Note: the PDK is modified. The flow below ran on IHP SG13G2 with a modified .lib file, in which the cells' delays, pin capacitances and power were randomly rescaled. The results are therefore not those of the original IHP SG13G2. The other PDK files (.lef, .gds, wire RC) are unchanged.

File: config.mk
export PLATFORM = ihp-sg13g2
export DESIGN_NAME = lsu_mem_initiator
export DESIGN_NICKNAME = d
export VERILOG_FILES = /design/src/rtl/lsu_mem_initiator.sv
export SDC_FILE = /design/constraint.sdc
export NUM_CORES = 1
export LEC_CHECK = 0
export ABC_CLOCK_PERIOD_IN_PS = 1300
export BUFFER_PORTS_ARGS = -buffer_cell sg13g2_buf_2
export CAP_MARGIN = 20
export CORE_UTILIZATION = 40
export DETAILED_ROUTE_END_ITERATION = 6
export LIB_FILES = /design/modified/sg13g2_stdcell_typ_1p20V_25C.lib
export PLACE_DENSITY = 0.78
export SLEW_MARGIN = 20
export SYNTH_ARGS = -nofsm -noshare
export SYNTH_HDL_FRONTEND = slang
export SYNTH_SLANG_ARGS = --single-unit
File: constraint.sdc
create_clock -name clk -period 1.3 [get_ports clk]
set_clock_uncertainty 0.15 [all_clocks]
set_input_delay 0.325 -clock clk [delete_from_list [all_inputs] [get_ports clk]]
set_output_delay 0.325 -clock clk [all_outputs]
set_load 0.005 [all_outputs]
File: src/rtl/lsu_mem_initiator.sv
// Load/store initiator for a word-wide data memory without byte enables; sub-word stores use read-modify-write.
// Optional build macro LSU_MISALIGN_TRAP_EN: misaligned H/W accesses report resp_err instead of being force-aligned.
module lsu_mem_initiator #(
    parameter int ADDR_W    = 32,
    parameter int MEM_WORDS = 1024
) (
    input  logic              clk,
    input  logic              rst_n,
    input  logic              req_valid,
    output logic              req_ready,
    input  logic              req_store,
    input  logic [2:0]        req_funct3,
    input  logic [ADDR_W-1:0] req_addr,
    input  logic [31:0]       req_wdata,
    output logic              resp_valid,
    output logic [31:0]       resp_rdata,
    output logic              resp_err,
    output logic [ADDR_W-1:0] mem_addr,
    output logic [31:0]       mem_write_data,
    output logic              mem_read,
    output logic              mem_write,
    input  logic [31:0]       mem_read_data,
    input  logic              mem_ack
);

    // state | meaning
    // IDLE  | ready for a new access
    // RD    | read strobe held until ack (load, or first half of RMW)
    // WR    | write strobe held until ack
    // DONE  | one-cycle response pulse
    localparam int IDX_W = $clog2(MEM_WORDS);

    typedef enum logic [1:0] {S_IDLE, S_RD, S_WR, S_DONE} state_t;

    state_t              state, state_nx;
    logic                st_q;
    logic [2:0]          f3_q;
    logic [ADDR_W-1:0]   addr_q;
    logic [15:0]         wdata_q;

    logic                req_illegal, req_misal, req_err;
    logic [ADDR_W-1:0]   req_addr_al;
    logic [31:0]         lane_word, load_data, merge_data;

    always_comb begin
        req_illegal = (req_funct3 == 3'b011) || (req_funct3[2:1] == 2'b11);
        req_addr_al = req_addr;
        req_misal   = 1'b0;
`ifdef LSU_MISALIGN_TRAP_EN
        req_misal = ((req_funct3[1:0] == 2'b01) && req_addr[0]) ||
                    ((req_funct3[1:0] == 2'b10) && (req_addr[1:0] != 2'b00));
`else
        if (req_funct3[1:0] == 2'b01)
            req_addr_al[0] = 1'b0;
        else if (req_funct3[1:0] == 2'b10)
            req_addr_al[1:0] = 2'b00;
`endif
        req_err = req_illegal || req_misal;
    end

    // Word index kept as its own field; bits above it pass through untouched.
    assign mem_addr = {addr_q[ADDR_W-1:IDX_W+2], addr_q[IDX_W+1:2], 2'b00};

    always_comb begin
        lane_word = mem_read_data >> {addr_q[1:0], 3'b000};
        case (f3_q)
            3'b000:  load_data = {{24{lane_word[7]}}, lane_word[7:0]};
            3'b001:  load_data = {{16{lane_word[15]}}, lane_word[15:0]};
            3'b100:  load_data = {24'd0, lane_word[7:0]};
            3'b101:  load_data = {16'd0, lane_word[15:0]};
            default: load_data = mem_read_data;
        endcase
    end

    always_comb begin
        merge_data = mem_read_data;
        if (f3_q[1:0] == 2'b00)
            merge_data[{addr_q[1:0], 3'b000} +: 8] = wdata_q[7:0];
        else
            merge_data[{addr_q[1], 4'b0000} +: 16] = wdata_q;
    end

    always_ff @(posedge clk or negedge rst_n) begin
        if (!rst_n)
            state <= S_IDLE;
        else
            state <= state_nx;
    end

    always_comb begin
        state_nx   = state;
        req_ready  = 1'b0;
        resp_valid = 1'b0;
        mem_read   = 1'b0;
        mem_write  = 1'b0;
        case (state)
            S_IDLE: begin
                req_ready = 1'b1;
                if (req_valid) begin
                    if (req_err)
                        state_nx = S_DONE;
                    else if (req_store && (req_funct3[1:0] == 2'b10))
                        state_nx = S_WR;
                    else
                        state_nx = S_RD;
                end
            end
            S_RD: begin
                mem_read = 1'b1;
                if (mem_ack)
                    state_nx = st_q ? S_WR : S_DONE;
            end
            S_WR: begin
                mem_write = 1'b1;
                if (mem_ack)
                    state_nx = S_DONE;
            end
            S_DONE: begin
                resp_valid = 1'b1;
                state_nx   = S_IDLE;
            end
            default: state_nx = S_IDLE;
        endcase
    end

    always_ff @(posedge clk or negedge rst_n) begin
        if (!rst_n) begin
            st_q           <= 1'b0;
            f3_q           <= 3'b000;
            addr_q         <= '0;
            wdata_q        <= 16'd0;
            mem_write_data <= 32'd0;
            resp_rdata     <= 32'd0;
            resp_err       <= 1'b0;
        end else begin
            case (state)
                S_IDLE: begin
                    if (req_valid) begin
                        st_q    <= req_store;
                        f3_q    <= req_funct3;
                        addr_q  <= req_addr_al;
                        wdata_q <= req_wdata[15:0];
                        if (req_err) begin
                            resp_err   <= 1'b1;
                            resp_rdata <= 32'd0;
                        end else if (req_store && (req_funct3[1:0] == 2'b10)) begin
                            mem_write_data <= req_wdata;
                        end
                    end
                end
                S_RD: begin
                    if (mem_ack) begin
                        if (st_q) begin
                            mem_write_data <= merge_data;
                        end else begin
                            resp_rdata <= load_data;
                            resp_err   <= 1'b0;
                        end
                    end
                end
                S_WR: begin
                    if (mem_ack) begin
                        resp_rdata <= 32'd0;
                        resp_err   <= 1'b0;
                    end
                end
                default: ;
            endcase
        end
    end

endmodule

File: ihp-sg13g2_excerpts/config.mk
# From ihp-sg13g2/config.mk (excerpt)
# A value set with ?= is a default, which the design's own settings replace.
export DONT_USE_CELLS += \
sg13g2_lgcp_1 \
sg13g2_sighold \
sg13g2_slgcp_1 \
sg13g2_dfrbp_2
export IO_PLACER_V ?= Metal2
export IO_PLACER_H ?= Metal3
export MIN_ROUTING_LAYER    ?= Metal2
export MAX_ROUTING_LAYER    ?= Metal5
File: ihp-sg13g2_excerpts/tech.lef
# From ihp-sg13g2/lef/sg13g2_tech.lef (excerpt)
LAYER Metal2
  TYPE ROUTING ;
  DIRECTION VERTICAL ;
  PITCH 0.48 ;
  WIDTH 0.20 ;
END Metal2
LAYER Metal3
  TYPE ROUTING ;
  DIRECTION HORIZONTAL ;
  PITCH 0.42 ;
  WIDTH 0.20 ;
END Metal3
LAYER Metal4
  TYPE ROUTING ;
  DIRECTION VERTICAL ;
  PITCH 0.48 ;
  WIDTH 0.20 ;
END Metal4
LAYER Metal5
  TYPE ROUTING ;
  DIRECTION HORIZONTAL ;
  PITCH 0.42 ;
  WIDTH 0.20 ;
END Metal5
# From ihp-sg13g2/lef/sg13g2_stdcell.lef (excerpt)
SITE CoreSite
  CLASS CORE ;
  SIZE 0.48 BY 3.78 ;
END CoreSite
File: ihp-sg13g2_excerpts/setRC.tcl
# From ihp-sg13g2/setRC.tcl (excerpt)
# kohm/um and pF/um, for estimates until the routed wires are extracted.
set_layer_rc -layer Metal2 -resistance 2.53519E-03 -capacitance 1.69121E-04
set_layer_rc -layer Metal3 -resistance 1.54329E-03 -capacitance 1.82832E-04
set_layer_rc -layer Metal4 -resistance 6.31424E-04 -capacitance 1.66454E-04
set_layer_rc -layer Metal5 -resistance 6.84051E-04 -capacitance 8.57431E-05
set_wire_rc -signal -resistance 2.07259E-03 -capacitance 1.73072E-04
set_wire_rc -clock -resistance 2.48603E-03 -capacitance 1.44812E-04
File: ihp-sg13g2_excerpts/modified/cells.lib
/* modified .lib: these are not the original PDK's values */
/* Excerpt of the modified library that the flow read. Cells: for some kinds of gate, the type with
   the most instances after synthesis (run 1). It also covers part of the worst setup path after
   synthesis (run 1). Some of that path's arcs have their delay table, with only the index points
   near the path's slews and loads. Where several tables fit an arc's edges, the slowest sets its
   delay; tables that set no delay on this path are left out. The other tables are samples, cut to
   their first index points. Other cells, attributes and tables are omitted. */
/* /design/modified/sg13g2_stdcell_typ_1p20V_25C.lib (modified) */
library (sg13g2_stdcell_typ_1p20V_25C) {
  delay_model : table_lookup;
  capacitive_load_unit (1,pf);
  leakage_power_unit : "1pW";
  time_unit : "1ns";
  voltage_unit : "1V";
  nom_voltage : 1.2;
  power_lut_template (POWER_7x7ds1) {
    variable_1 : input_transition_time;
    variable_2 : total_output_net_capacitance;
  }
  lu_table_template (TIMING_DELAY_7x7ds1) {
    variable_1 : input_net_transition;
    variable_2 : total_output_net_capacitance;
  }
  power_lut_template (passive_POWER_7x1ds1) {
    variable_1 : input_transition_time;
  }
  cell (sg13g2_a21o_1) {
    area : 12.7008;
    pin (X) {
      direction : "output";
      function : "((A1*A2)+B1)";
      timing () {
        related_pin : "A1";
        timing_sense : positive_unate;
        timing_type : combinational;
        when : "!B1";
        cell_fall (TIMING_DELAY_7x7ds1) {
          index_1 ("0.0186, 0.0966");
          index_2 ("0.001, 0.0234");
          values ( \
            "0.113198, 0.191474", \
            "0.149954, 0.229063" \
          );
        }
      }
    }
    pin (A1) {
      direction : "input";
      capacitance : 0.00260888;
    }
    pin (A2) {
      direction : "input";
      capacitance : 0.00269505;
    }
    pin (B1) {
      direction : "input";
      capacitance : 0.00252636;
    }
  }
  cell (sg13g2_a22oi_1) {
    area : 10.8486;
    cell_leakage_power : 172.193;
    pin (Y) {
      direction : "output";
      function : "!((A1*A2)+(B1*B2))";
      internal_power () {
        related_pin : "B2";
        rise_power (POWER_7x7ds1) {
          index_1 ("0.0186, 0.0966");
          index_2 ("0.001, 0.0234");
          values ( \
            "0.00301416, 0.00329878", \
            "0.00270571, 0.0030354" \
          );
        }
      }
    }
    pin (A1) {
      direction : "input";
      capacitance : 0.00297947;
    }
    pin (A2) {
      direction : "input";
      capacitance : 0.00297186;
    }
    pin (B1) {
      direction : "input";
      capacitance : 0.00291636;
    }
    pin (B2) {
      direction : "input";
      capacitance : 0.00289477;
    }
  }
  cell (sg13g2_and2_1) {
    area : 9.072;
    cell_leakage_power : 188.526;
    pin (X) {
      direction : "output";
      function : "(A*B)";
      timing () {
        related_pin : "B";
        timing_sense : positive_unate;
        timing_type : combinational;
        cell_rise (TIMING_DELAY_7x7ds1) {
          index_1 ("0.0186, 0.0966");
          index_2 ("0.001, 0.0234, 0.039");
          values ( \
            "0.0602347, 0.118751, 0.155802", \
            "0.0865147, 0.145702, 0.182801" \
          );
        }
      }
    }
    pin (A) {
      direction : "input";
      capacitance : 0.00269511;
    }
    pin (B) {
      direction : "input";
      capacitance : 0.00268829;
    }
  }
  cell (sg13g2_buf_1) {
    area : 7.2576;
    cell_leakage_power : 233.872;
    pin (X) {
      direction : "output";
      function : "A";
    }
    pin (A) {
      direction : "input";
      capacitance : 0.00269343;
    }
  }
  cell (sg13g2_buf_2) {
    area : 9.072;
    pin (X) {
      direction : "output";
      function : "A";
      timing () {
        related_pin : "A";
        timing_sense : positive_unate;
        timing_type : combinational;
        cell_fall (TIMING_DELAY_7x7ds1) {
          index_1 ("0.0186, 0.0966");
          index_2 ("0.001, 0.0468, 0.078");
          values ( \
            "0.0586058, 0.117665, 0.151398", \
            "0.0934356, 0.153743, 0.187557" \
          );
        }
      }
    }
    pin (A) {
      direction : "input";
      capacitance : 0.00311692;
    }
  }
  cell (sg13g2_dfrbpq_1) {
    area : 48.9888;
    cell_leakage_power : 1209.92;
    pin (Q) {
      direction : "output";
      function : "IQ";
      timing () {
        related_pin : "CLK";
        timing_sense : non_unate;
        timing_type : rising_edge;
        cell_rise (TIMING_DELAY_7x7ds1) {
          index_1 ("0.0186, 0.0966");
          index_2 ("0.001, 0.0234, 0.039");
          values ( \
            "0.12036, 0.170598, 0.203951", \
            "0.14929, 0.199971, 0.233413" \
          );
        }
      }
    }
    pin (CLK) {
      direction : "input";
      capacitance : 0.00249271;
      internal_power () {
        rise_power (passive_POWER_7x1ds1) {
          index_1 ("0.0186, 0.0966, 0.174");
          values ( \
            "0.0112677, 0.0108737, 0.0109006" \
          );
        }
      }
    }
    pin (D) {
      direction : "input";
      capacitance : 0.00127766;
    }
    pin (RESET_B) {
      direction : "input";
      capacitance : 0.00457799;
    }
    ff (IQ,IQN) {
      clear : "RESET_B'";
      clocked_on : "CLK";
      next_state : "D";
    }
  }
  cell (sg13g2_inv_1) {
    area : 5.4432;
    cell_leakage_power : 116.556;
    pin (Y) {
      direction : "output";
      function : "!(A)";
      timing () {
        related_pin : "A";
        timing_sense : negative_unate;
        timing_type : combinational;
        cell_rise (TIMING_DELAY_7x7ds1) {
          index_1 ("0.0186, 0.0966");
          index_2 ("0.001, 0.0234");
          values ( \
            "0.0228268, 0.0942356", \
            "0.0442151, 0.141391" \
          );
        }
      }
    }
    pin (A) {
      direction : "input";
      capacitance : 0.00232263;
    }
  }
  cell (sg13g2_mux2_1) {
    area : 18.144;
    cell_leakage_power : 492.678;
    pin (X) {
      direction : "output";
      function : "(!S*A0)+(S*A1)";
      timing () {
        related_pin : "A0";
        timing_sense : positive_unate;
        timing_type : combinational;
        cell_rise (TIMING_DELAY_7x7ds1) {
          index_1 ("0.0186, 0.0966");
          index_2 ("0.001, 0.0234");
          values ( \
            "0.0521009, 0.0986729", \
            "0.0755211, 0.122313" \
          );
        }
      }
      internal_power () {
        related_pin : "S";
        rise_power (POWER_7x7ds1) {
          index_1 ("0.0186, 0.0966, 0.174");
          index_2 ("0.001, 0.0234");
          values ( \
            "0.00726142, 0.0075659", \
            "0.00718834, 0.00747738", \
            "0.00716338, 0.00739578" \
          );
        }
      }
    }
    pin (A0) {
      direction : "input";
      capacitance : 0.00319763;
    }
    pin (A1) {
      direction : "input";
      capacitance : 0.0033173;
    }
    pin (S) {
      direction : "input";
      capacitance : 0.00580786;
    }
  }
  cell (sg13g2_nand2_1) {
    area : 7.2576;
    cell_leakage_power : 147.055;
    pin (Y) {
      direction : "output";
      function : "!(A*B)";
    }
    pin (A) {
      direction : "input";
      capacitance : 0.00320338;
    }
    pin (B) {
      direction : "input";
      capacitance : 0.00330571;
    }
  }
  cell (sg13g2_nand3b_1) {
    area : 12.7008;
    pin (Y) {
      direction : "output";
      function : "!(!A_N*B*C)";
      timing () {
        related_pin : "C";
        timing_sense : negative_unate;
        timing_type : combinational;
        cell_fall (TIMING_DELAY_7x7ds1) {
          index_1 ("0.0186, 0.0966");
          index_2 ("0.001, 0.0234");
          values ( \
            "0.0487901, 0.159012", \
            "0.0690296, 0.18383" \
          );
        }
      }
    }
    pin (A_N) {
      direction : "input";
      capacitance : 0.00246704;
    }
    pin (B) {
      direction : "input";
      capacitance : 0.00330013;
    }
    pin (C) {
      direction : "input";
      capacitance : 0.00331872;
    }
  }
  cell (sg13g2_nor2_1) {
    area : 7.2576;
    cell_leakage_power : 178.286;
    pin (Y) {
      direction : "output";
      function : "!(A+B)";
    }
    pin (A) {
      direction : "input";
      capacitance : 0.0031319;
    }
    pin (B) {
      direction : "input";
      capacitance : 0.00300663;
    }
  }
  cell (sg13g2_nor2b_2) {
    area : 12.7008;
    pin (Y) {
      direction : "output";
      function : "!(A+!B_N)";
      timing () {
        related_pin : "B_N";
        timing_sense : positive_unate;
        timing_type : combinational;
        cell_rise (TIMING_DELAY_7x7ds1) {
          index_1 ("0.0186, 0.0966");
          index_2 ("0.001, 0.0468");
          values ( \
            "0.0769862, 0.209702", \
            "0.114252, 0.247084" \
          );
        }
      }
    }
    pin (A) {
      direction : "input";
      capacitance : 0.0058418;
    }
    pin (B_N) {
      direction : "input";
      capacitance : 0.00276088;
    }
  }
  cell (sg13g2_o21ai_1) {
    area : 9.072;
    cell_leakage_power : 160.833;
    pin (Y) {
      direction : "output";
      function : "!((A1+A2)*B1)";
      timing () {
        related_pin : "A1";
        timing_sense : negative_unate;
        timing_type : combinational;
        cell_rise (TIMING_DELAY_7x7ds1) {
          index_1 ("0.0186, 0.0966");
          index_2 ("0.001, 0.0234, 0.039");
          values ( \
            "0.0681783, 0.2281, 0.337604", \
            "0.0972553, 0.261153, 0.370945" \
          );
        }
      }
    }
    pin (A1) {
      direction : "input";
      capacitance : 0.003911;
    }
    pin (A2) {
      direction : "input";
      capacitance : 0.0038751;
    }
    pin (B1) {
      direction : "input";
      capacitance : 0.00372317;
    }
  }
  cell (sg13g2_or2_1) {
    area : 9.072;
    cell_leakage_power : 220.598;
    pin (X) {
      direction : "output";
      function : "(A+B)";
      timing () {
        related_pin : "A";
        timing_sense : positive_unate;
        timing_type : combinational;
        cell_rise (TIMING_DELAY_7x7ds1) {
          index_1 ("0.0186, 0.0966, 0.174");
          index_2 ("0.001, 0.0234");
          values ( \
            "0.0597487, 0.129681", \
            "0.0991422, 0.16963", \
            "0.124547, 0.195956" \
          );
        }
      }
    }
    pin (A) {
      direction : "input";
      capacitance : 0.002765;
    }
    pin (B) {
      direction : "input";
      capacitance : 0.00257277;
    }
  }
  cell (sg13g2_tielo) {
    area : 7.2576;
    cell_leakage_power : 130.158;
    pin (L_LO) {
      direction : "output";
      function : "0";
    }
  }
}
# results with the modified .lib
; ---- The excerpt's cells in the synthesized netlist (run 1)
[synth_cell_usage]
columns = lib_cell, n, total_area_um2
row1 = dfrbpq_1, 119, 5829.7
row2 = mux2_1, 76, 1378.9
row3 = inv_1, 70, 381.0
row4 = a22oi_1, 60, 650.9
row5 = nand2_1, 54, 391.9
row6 = buf_1, 48, 348.4
row7 = o21ai_1, 31, 281.2
row8 = nor2_1, 28, 203.2
row9 = buf_2, 24, 217.7
row10 = a21o_1, 4, 50.8
row11 = and2_1, 4, 36.3
row12 = nor2b_2, 3, 38.1
row13 = or2_1, 2, 18.1
row14 = nand3b_1, 1, 12.7
row15 = tielo, 1, 7.3
row16 = types not in the excerpt (14), 105, 1132.2
row17 = all cells, 630, 10978.5

; ---- Cell delays on the worst setup path before layout (run 1)
; OpenSTA, ideal clock, no wires.
[synth_launch]
path_kind = input to register
port_arrival_ns = 0.3250
[synth_arcs]
columns = lib_cell, arc, edges, in_slew_ns, fanout, load_pF, cell_delay_ns
row1 = nor2b_2, B_N->Y, rise->rise, 0.0000, 4, 0.0118, 0.0994
row2 = and2_1, B->X, rise->rise, 0.0654, 2, 0.0076, 0.0932
row3 = nand3b_1, C->Y, rise->fall, 0.0381, 2, 0.0082, 0.0899
row4 = a21o_1, A1->X, fall->fall, 0.0771, 1, 0.0031, 0.1480
row5 = buf_2, A->X, fall->fall, 0.0363, 7, 0.0211, 0.0926
row6 = buf_4, A->X, fall->fall, 0.0434, 10, 0.0282, 0.0896
row7 = a221oi_1, B1->Y, fall->rise, 0.0354, 1, 0.0013, 0.1274
[synth_path_end]
arrival_time_ns = 1.0651
required_ns = 1.0392
path_slack_ns = -0.0258

# results with the modified .lib
==> results by group, run 1 <==
STA
  – Final worst-path cycle share: about 100%
  – Number of max-fanout violations in the final report: 1
  – Transition time at the pin with the least slew margin: 268.9 ps
  – Number of pins exceeding their max-slew limit in the final report: 0
  – Hold Fails Final Rpt: 0
  – Final count of negative-setup-slack endpoints: 0
  – Worst hold margin: 33.29 ps
  – Maximum clock frequency: ~770 MHz
  – Worst setup slack after layout: between 6 and 7 ps
  – Slew Limit Headroom: a little under 90%
  – Period minus WS final: 1294 ps
  – Unrepaired setup endpoints after global routing: yes

Logic synthesis
  – Total standard cell area after synthesis: roughly 0.011 mm^2
  – Flip-flop and latch count after synthesis: 119
  – Unique cell type count in the Yosys netlist: 29
  – Mean instance size in the synthesized netlist: between 15 and 20 um^2
  – Total of warnings raised by yosys: 1
  – Cells after Synth: 630
  – Post-synthesis sequential area ratio: between 50 and 60%

Clock network
  – Total number of H-tree levels: 5
  – Root buffer cell: sg13g2_buf_8
  – Maximum number of buffers from clock root to sink: 3
  – Clock tree from TritonCTS: done
  – Clock-pin transition on the worst setup and hold timing paths: roughly 20 ps
  – Total CTS buffers: roughly 50
  – TritonCTS Sinks: approximately 120
  – Clock latency reported for the late side of the worst-skew pair: ~380 ps

Global routing
  – Number of antenna violations at the first check in global routing: 0
  – Number of global-route vias before repair: approximately 6,000
  – Largest net degree at the start of global routing: 17
  – Global-route usage over all layers: between 10% and 20%
  – Wire length of the first global-routing pass: 45,380 um
  – Overall overflow remaining after global route: 0

Pwr
  – Overall power of the completed layout: about 0.016 W
  – Power per unit of standard cell area: 998.9 mW/mm^2
  – Leakage: 1813 nW
  – VDD IR max: about 56 mV

Floorplan
  – Die width: between 200 and 250 um
  – Core Area: about 0.027 mm^2
  – Starting utilization of the core area: ~41%
  – Die area: 0.04027 mm^2
  – Y dimension of the die: approximately 200 um
  – Number of rows in the core area: 43
  – Number of top-level pins: between 200 and 250
  – Well-tap cell count: 0

Place
  – Count of port buffers added during placement: just over 200
  – Post-placement worst setup slack: -229.0 ps
  – Hpwl dp: ~24,000 um
  – Routability congestion estimate: about 0.56

Hold path
  – Hold path startpoint: req_wdata[29]
  – WHS Path Cells: 3
  – Hold endpoint: mem_write_data[29]
  – Class of the tightest hold or removal check: primary input to register

Status
  – Status: complete, but fails checks
  – Failing checks: max-fanout violations

Setup path
  – CP Class: register to register
  – Crit-path slowest cell: sg13g2_a21o_2
  – Launch instance of the worst register-to-register path: st_q
  – WP data required: around 1400 ps
  – Number of cells on the worst reg-to-reg path: 7
  – Critical path startpoint category: register
  – Worst reg2reg path endpoint: mem_write_data[21]
  – Cells traversed along the worst timing path: inv_1 > a21oi_2 > o21ai_1 > a21o_2 > buf_8 > buf_4 > a221oi_1
  – Arrival time at the worst endpoint: ~1400 ps
  – R2r setup slk: 6 ps
  – Critical path's largest stage delay: 230 ps
  – Worst-path maximum fanout: 4
  – Worst Setup End Kind: register

Route
  – Metal2 WL: 16,270 um
  – Total DRC errors in the routed layout: 0
  – Via total after detailed routing: roughly 6,000
  – Remaining antenna violation count after routing: 0
  – Via/cell ratio: ~6.0
  – Wire length per cell: roughly 32 um
  – Routed Metal4 length: 2185 um
  – Iteration-0 DRC count of the detailed router: 380
  – Metal3 routed wirelength: between 10,000 and 15,000 um
  – First drt pass iteration count: 5
  – Wire length reported by the detailed router: between 30,000 and 40,000 um

Final layout
  – Area Growth Syn to Fin: 46.91%
  – Number of antenna cells inserted: 0
  – Count of nets after finishing: 1,093
  – Fraction of final layout cells sized beyond drive strength 1: roughly a third

Job
  – Number of max-capacitance violations reported: 0
cell type report:
cell class / instances / area, um^2
clock buffers: 58 / 1569
fillers: 1349 / 10710
inverters: 70 / 382.8
multi-input cells: 363 / 4179
flip-flops and latches: 119 / 5835
tie cells: 2 / 14.52
repair buffers: 384 / 4151
worst max-delay path: cells and delay by family (launching register included):
family | cells | cell delay [ps]
AO/OA/AOI/OAI | 4 | 630
flip-flops | 1 | 150
buffers and inverters | 3 | 220
worst max-delay path by stage:
stage                        startpoint            endpoint  slack (ps)  depth (start not counted)
after global routing               st_q  mem_write_data[20]         -60                          6
after detailed placement  req_funct3[1]  mem_write_data[23]        -230                          7
after global placement    req_funct3[1]      resp_rdata[17]        -150                          8
after floorplan           req_funct3[1]  mem_write_data[16]         -20                          7
after CTS                      state[0]          resp_valid          10                          3
final                              st_q  mem_write_data[21]           6                          7
Yosys cell counts, drive strengths merged:
| master | instances | area [um^2] |
|---|---|---|
| and2 | 4 | 36.29 |
| mux4 | 1 | 38.10 |
| nor2b | 18 | 174.2 |
| or2 | 2 | 18.14 |
| buf | 77 | 647.7 |
| nand4 | 2 | 21.77 |
| dfrbpq | 119 | 5830 |
| mux2 | 76 | 1379 |
| o21ai | 31 | 281.2 |
| a22oi | 60 | 650.9 |
| nand2b | 20 | 181.4 |
| nor3 | 2 | 25.40 |
| nor2 | 30 | 225.0 |
| nand2 | 55 | 402.8 |
| tielo | 1 | 7.258 |
| nand3b | 1 | 12.70 |
| a21o | 4 | 50.80 |
| a221oi | 17 | 246.8 |
| inv | 70 | 381.0 |
| nand3 | 9 | 81.65 |
| a21oi | 31 | 286.7 |
placed cells by master, fill, tap and decap left out, types with 28 or more instances in the layout:
master,count
sg13g2_buf_2,231
sg13g2_dfrbpq_1,116
sg13g2_mux2_1,76
sg13g2_buf_1,72
sg13g2_inv_1,69
sg13g2_a22oi_1,60
sg13g2_dlygate4sd3_1,59
sg13g2_buf_8,50
sg13g2_nand2_1,43
sg13g2_o21ai_1,31
sg13g2_a21oi_1,28
where the power goes:
part | total [W] | internal, W | switching, W
clock network | 0.00363 | 0.00209 | 0.00154
logic | 0.00452 | 0.00207 | 0.00245
registers | 0.00797 | 0.00726 | 0.000707
total | 0.0161 | 0.0114 | 0.00470
cells by family after synthesis:
kind of cell           Yosys count  share of synthesized area, %
multiplexers                    77                         12.91
AO/OA/AOI/OAI                  143                         13.81
other                            1                       0.06611
buffers and inverters          147                         9.371
AND/OR/NAND/NOR                143                         10.74
flip-flops                     119                         53.10
flip-flops by register name, indices dropped and copies added, names as in the netlist:
register        flops
resp_rdata         32
f3_q                3
mem_write_data     32
st_q                1
addr_q             32
resp_err            1
state               2
wdata_q            16
through the flow:
step / std cells / setup TNS (ps) / area [um^2] / utilization, %
floorplan: 631 / -183.9 / 11000 / -
global placement: 865 / -7064 / 13270 / 49.43
detailed placement: 867 / -7629 / 13280 / 49.48
CTS: 989 / 0 / 15880 / 59.15
global route: 996 / -576.0 / 16130 / 60.11
finish: 996 / 0 / 16130 / 60.11
repair_timing:
item / 4_1_cts / 5_1_grt
pin swaps: 1 / 11
resized for setup: 4 / 35
cloned: 0 / 0
endpoints found under the hold margin: 61 / 0
endpoints found under the setup margin: 6 / 62
hold buffers: 59 / 0
setup buffers: 5 / 8
per-layer routing:
metal,track usage (%),share of wire [%],vias up
Metal3,15.72,42,258
Metal4,1.032,6.8,0
Metal5,0,0,-
Metal2,25.34,51,2768
Metal1,-,-,2954
No activity file was read; power rests on OpenSTA's default activity.
==> run 2, diff against run 1 <==
CTS_BUF_LIST = sg13g2_buf_8   (was not set)
# results with the modified .lib
==> results by group, run 2 (synthesis results as in run 1) <==
Status
  – Status: complete, but fails checks
  – Failing checks: max-fanout violations

Final layout
  – Filler cells: 1,463 (+8.5%)
  – Top Registers: addr_q (32), mem_write_data (32), resp_rdata (32)
  – Multi-input combinational cell area: 0.004126 mm^2 (-1.3%)
  – Final design utilization: 55.69% (-4.4 points)
  – Most common cell after layout, fill and taps aside: sg13g2_buf_2
  – Total area of sequential cells: 0.005833 mm^2 (about the same)
  – Area Growth Syn to Fin: 36.10%
  – Number of antenna cells inserted: 0 (unchanged)
  – Most used cells in the layout excluding fill and tap cells: 233 x sg13g2_buf_2, 117 x sg13g2_dfrbpq_1, 79 x sg13g2_inv_1
  – Count of nets after finishing: 1,051 (-3.8%)
  – Fraction of final layout cells sized beyond drive strength 1: 33.02% (-1.1 points)

Floorplan
  – Core Area: 0.02684 mm^2 (unchanged)
  – Number of top-level pins: 205 (unchanged)
  – Die width: 200.7 um (unchanged)
  – Y dimension of the die: 200.7 um (unchanged)
  – Well-tap cell count: 0 (unchanged)
  – Number of rows in the core area: 43 (unchanged)
  – Die area: 0.04027 mm^2 (unchanged)
  – Starting utilization of the core area: 40.91% (unchanged)

Clock network
  – Root buffer cell: sg13g2_buf_8
  – Maximum number of buffers from clock root to sink: 3 (unchanged)
  – Clock tree from TritonCTS: done
  – Total CTS buffers: 49 (unchanged)
  – Total number of H-tree levels: 5 (unchanged)
  – Clock-pin transition on the worst setup and hold timing paths: 20 ps (about the same)
  – Clock latency reported for the late side of the worst-skew pair: 300 ps (-80 ps)
  – TritonCTS Sinks: 119 (unchanged)

Pwr
  – Leakage: 1900 nW (+4.8%)
  – Overall power of the completed layout: 0.01498 W (-7.0%)
  – VDD IR max: 25.36 mV (-55%)
  – Power per unit of standard cell area: 1002 mW/mm^2 (+0.35%)

STA
  – Unrepaired setup endpoints after global routing: no
  – Hold Fails Final Rpt: 0 (unchanged)
  – Number of max-fanout violations in the final report: 1 (unchanged)
  – Maximum clock frequency: 812.9 MHz (+5.2%)
  – Final worst-path cycle share: 94.63% (-4.9 points)
  – Final count of negative-setup-slack endpoints: 0 (unchanged)
  – Slew Limit Headroom: 89.85% (+0.57 points)
  – Period minus WS final: 1230 ps (-63.44 ps)
  – Number of pins exceeding their max-slew limit in the final report: 0 (unchanged)
  – Transition time at the pin with the least slew margin: 254.5 ps (-14.41 ps)

Job
  – Number of max-capacitance violations reported: 0 (unchanged)

Route
  – Total DRC errors in the routed layout: 0 (unchanged)
  – Metal2 WL: 15,660 um (-3.7%)
  – Wire length per cell: 31.01 um (-3.2%)
  – Wire length reported by the detailed router: 29,580 um (-7.3%)
  – First drt pass iteration count: 4 (-1)
  – Iteration-0 DRC count of the detailed router: 344 (-9.5%)
  – Via/cell ratio: 5.868 (-2.3%)
  – Routed Metal4 length: 863 um (-61%)
  – Metal3 routed wirelength: 13,060 um (-3.0%)
  – Remaining antenna violation count after routing: 0 (unchanged)
  – Via total after detailed routing: 5,598 (-6.4%)

Global routing
  – Number of global-route vias before repair: 5,746 (-4.6%)
  – Number of antenna violations at the first check in global routing: 0 (unchanged)
  – Overall overflow remaining after global route: 0 (unchanged)
  – Global-route usage over all layers: 9.559% (-0.69 points)
  – Largest net degree at the start of global routing: 17 (unchanged)
  – Wire length of the first global-routing pass: 42,330 um (-6.7%)

Setup path
  – Worst-path maximum fanout: 8 (+4)
  – R2r setup slk: 80 ps (+70 ps)
  – WP data required: 820 ps (-570 ps)
  – Worst Setup End Kind: output pin
  – Arrival time at the worst endpoint: 760 ps (-620 ps)
  – CP Class: register to output pin
  – Critical path startpoint category: register

Place
  – Routability congestion estimate: 0.5592 (unchanged)
  – Hpwl dp: 23,620 um (unchanged)
  – Count of port buffers added during placement: 202 (unchanged)

Hold path
  – Class of the tightest hold or removal check: primary input to register
[run 2: stage by stage]
stage | hold slack (ps) | area (um^2) | worst slack (ps) | cells | setup TNS (ps)
detailed placement | 63.58 | 13280 | -229.0 | 867 | -7629
global route | 0.3453 | 14950 | 2.726 | 954 | 0
finish | 26.33 | 14950 | 69.85 | 954 | 0
floorplan | 55.74 | 11000 | -18.39 | 631 | -183.9
global placement | 59.74 | 13270 | -152.1 | 865 | -7064
CTS | 0.2306 | 14500 | 0.4405 | 927 | 0
[run 2: final cells by class]
class / count / share of cell area [%]
tie: 2 / 0.09712
inverter: 70 / 2.549
multi-input combinational: 363 / 27.61
sequential: 119 / 39.03
timing repair buffer: 342 / 22.65
clock buffer: 49 / 7.733
clock inverter: 9 / 0.3278
[run 2: what timing repair did]
action | in CTS | in global routing
endpoints found under the setup margin | 1 | 26
pin swaps | 0 | 1
resized for setup | 1 | 4
hold buffers | 0 | 26
setup buffers | 2 | 1
cloned | 0 | 0
hold endpoints to repair | 0 | 26
[run 2: final timing paths]
| check | start | to | cells past startpoint |
|---|---|---|---|
| min in group asynchronous | rst_n | mem_write_data[6] | 1 |
| setup / recovery | state[1] | req_ready | 3 |
| hold / removal | req_wdata[14] | wdata_q[14] | 2 |
| setup reg to reg | state[0] | resp_rdata[21] | 7 |
| max in group asynchronous | rst_n | wdata_q[14] | 5 |
| hold reg to reg | resp_rdata[3] | resp_rdata[3] | 2 |
[run 2: worst max-delay path, stage by stage (launching register included)]
cell	delay (ps)
sg13g2_dfrbpq_2	170
sg13g2_nor2_2	110
sg13g2_buf_1	100
sg13g2_buf_2	80
[run 2: routing by layer]
| metal | share of wire, % | track usage, % | up-vias |
|---|---|---|---|
| Metal5 | 0 | 0 | - |
| Metal4 | 2.9 | 0.4659 | 0 |
| Metal3 | 44 | 15.39 | 125 |
| Metal2 | 53 | 23.21 | 2612 |
| Metal1 | - | - | 2861 |
[run 2: power breakdown]
part           switching, W  internal [W]  total (W)
combinational       0.00227       0.00188    0.00415
clock               0.00133       0.00156    0.00289
sequential         0.000685       0.00726    0.00794
total               0.00428        0.0107     0.0150
==> run 3, diff against run 2 <==
CORE_UTILIZATION = 48   (was 40)
PLACE_DENSITY = 0.88   (was 0.78)
SKIP_LAST_GASP = 1   (was not set)
# results with the modified .lib
==> results by group, run 3 (synthesis results as in run 1) <==
Route
  – Total DRC errors in the routed layout: 0 (unchanged)
  – Remaining antenna violation count after routing: 0 (unchanged)
  – Via/cell ratio: 6.177 (+5.3%)
  – First drt pass iteration count: 4 (unchanged)
  – Wire length reported by the detailed router: 28,760 um (-2.8%)
  – Metal3 routed wirelength: 12,300 um (-5.8%)
  – Top layer reached by signal wires: Metal5
  – Metal2 WL: 14,930 um (-4.7%)
  – Routed Metal4 length: 1466 um (+70%)
  – Via total after detailed routing: 5,769 (+3.1%)
  – Wire length per cell: 30.79 um (-0.69%)
  – Iteration-0 DRC count of the detailed router: 426 (+24%)

Clock network
  – Clock-pin transition on the worst setup and hold timing paths: 20 ps (about the same)
  – Root buffer cell: sg13g2_buf_8
  – TritonCTS Sinks: 119 (unchanged)
  – Total CTS buffers: 49 (unchanged)
  – Total number of H-tree levels: 5 (unchanged)
  – Clock latency reported for the late side of the worst-skew pair: 290 ps (about the same)
  – Maximum number of buffers from clock root to sink: 3 (unchanged)
  – Clock tree from TritonCTS: done

STA
  – Number of pins exceeding their max-slew limit in the final report: 0 (unchanged)
  – Maximum clock frequency: 758.7 MHz (-6.7%)
  – Number of max-fanout violations in the final report: 1 (unchanged)
  – Worst setup slack after layout: -18.09 ps (-87.94 ps)
  – Final total negative setup slack: -18.09 ps (-18.09 ps)
  – Transition time at the pin with the least slew margin: 288.1 ps (+33.58 ps)
  – Slew Limit Headroom: 88.51% (-1.3 points)
  – Hold Fails Final Rpt: 0 (unchanged)
  – Period minus WS final: 1318 ps (+87.94 ps)
  – Unrepaired setup endpoints after global routing: yes
  – Final worst-path cycle share: 101.4% (+6.8 points)
  – Final count of negative-setup-slack endpoints: 1 (+1)

Global routing
  – Global-route usage over all layers: 10.76% (+1.2 points)
  – Wire length of the first global-routing pass: 41,280 um (-2.5%)
  – Largest net degree at the start of global routing: 17 (unchanged)
  – Overall overflow remaining after global route: 0 (unchanged)
  – Number of antenna violations at the first check in global routing: 0 (unchanged)
  – Number of global-route vias before repair: 5,687 (-1.0%)

Final layout
  – Count of nets after finishing: 1,031 (-1.9%)
  – Top Registers: addr_q (32), mem_write_data (32), resp_rdata (32)
  – Most common cell after layout, fill and taps aside: sg13g2_buf_2
  – Fraction of final layout cells sized beyond drive strength 1: 33.94% (+0.92 points)
  – Final design utilization: 65.94% (+10 points)
  – Number of antenna cells inserted: 0 (unchanged)
  – Most used cells in the layout excluding fill and tap cells: 230 x sg13g2_buf_2, 116 x sg13g2_dfrbpq_1, 79 x sg13g2_inv_1
  – Filler cells: 1,028 (-30%)
  – Area Growth Syn to Fin: 33.43%

Setup path
  – CP Class: register to register
  – Worst Setup End Kind: register
  – Arrival time at the worst endpoint: 1310 ps (+550 ps)
  – Worst-path maximum fanout: 7 (-1)
  – Critical path startpoint category: register
  – WP data required: 1290 ps (+470 ps)

Floorplan
  – Core Area: 0.02222 mm^2 (-17%)
  – Starting utilization of the core area: 49.42% (+8.5 points)
  – Die area: 0.03469 mm^2 (-14%)
  – Number of rows in the core area: 39 (-9.3%)
  – Y dimension of the die: 186.3 um (-7.2%)
  – Die width: 186.3 um (-7.2%)
  – Well-tap cell count: 0 (unchanged)
  – Number of top-level pins: 205 (unchanged)

Status
  – Status: complete, but fails checks
  – Failing checks: max-fanout violations, negative setup slack

Place
  – Hpwl dp: 22,520 um (-4.7%)
  – Count of port buffers added during placement: 202 (unchanged)
  – Post-placement worst setup slack: -185.9 ps (+43.10 ps)
  – Routability congestion estimate: 0.5224 (-6.6%)

Pwr
  – Leakage: 1318 nW (-31%)
  – Power per unit of standard cell area: 1028 mW/mm^2 (+2.6%)
  – VDD IR max: 36.63 mV (+44%)

Hold path
  – Class of the tightest hold or removal check: primary input to register

Job
  – Number of max-capacitance violations reported: 0 (unchanged)
[run 3: area by class of cell]
type	instances	area, um^2	area share, %
Sequential cell	119	5835	39.83
Tie cell	2	14.52	0.09907
Inverter	70	381.0	2.601
Timing Repair Buffer	322	3081	21.03
Multi-Input combinational cell	363	4135	28.22
Clock buffer	49	1156	7.889
Clock inverter	9	48.99	0.3344
[run 3: path summary, 6_finish.rpt]
path / startpoint / endpoint / slack, ps / depth (start not counted)
setup / recovery: st_q / mem_write_data[23] / -20 / 6
hold / removal: req_addr[21] / addr_q[21] / 30 / 2
setup reg to reg: st_q / mem_write_data[23] / -20 / 6
hold reg to reg: resp_rdata[3] / resp_rdata[3] / 70 / 2
max in group asynchronous: rst_n / resp_rdata[28] / 480 / 3
min in group asynchronous: rst_n / wdata_q[4] / 220 / 2
[run 3: critical path, cell delays in order (launching register included)]
cell	delay (ps)
sg13g2_dfrbpq_2	160
sg13g2_inv_1	50
sg13g2_a21oi_2	90
sg13g2_o21ai_1	80
sg13g2_a21o_2	220
sg13g2_buf_2	130
sg13g2_a221oi_1	280
[run 3: layer usage]
layer | vias up | GRT usage, %
Metal1 | 2817 | -
Metal5 | - | 0
Metal2 | 2681 | 27.18
Metal4 | 6 | 0.1679
Metal3 | 265 | 16.78
[run 3: power by group]
group | internal, W | switching [W] | total [W]
Sequential | 0.00726 | 0.000691 | 0.00795
Combinational | 0.00189 | 0.00232 | 0.00422
Clock | 0.00156 | 0.00133 | 0.00290
[run 3: stage by stage]
step           hold WS (ps)  std cells  area (um^2)  power, W
5_1_grt               1.559        934        14650   0.01580
3_5_place_dp          60.52        858        13220   0.01199
2_1_floorplan         55.74        631        11000   0.01035
3_3_place_gp          59.44        858        13220   0.01181
6_report              27.53        934        14650   0.01506
4_1_cts               9.534        919        14450   0.01495
[run 3: timing repair]
item / in CTS / in global routing
hold endpoints to repair: 0 / 5
pin swaps: 3 / 5
setup buffers: 3 / 10
setup endpoints to repair: 3 / 46
resized for setup: 2 / 11
hold buffers: 0 / 5
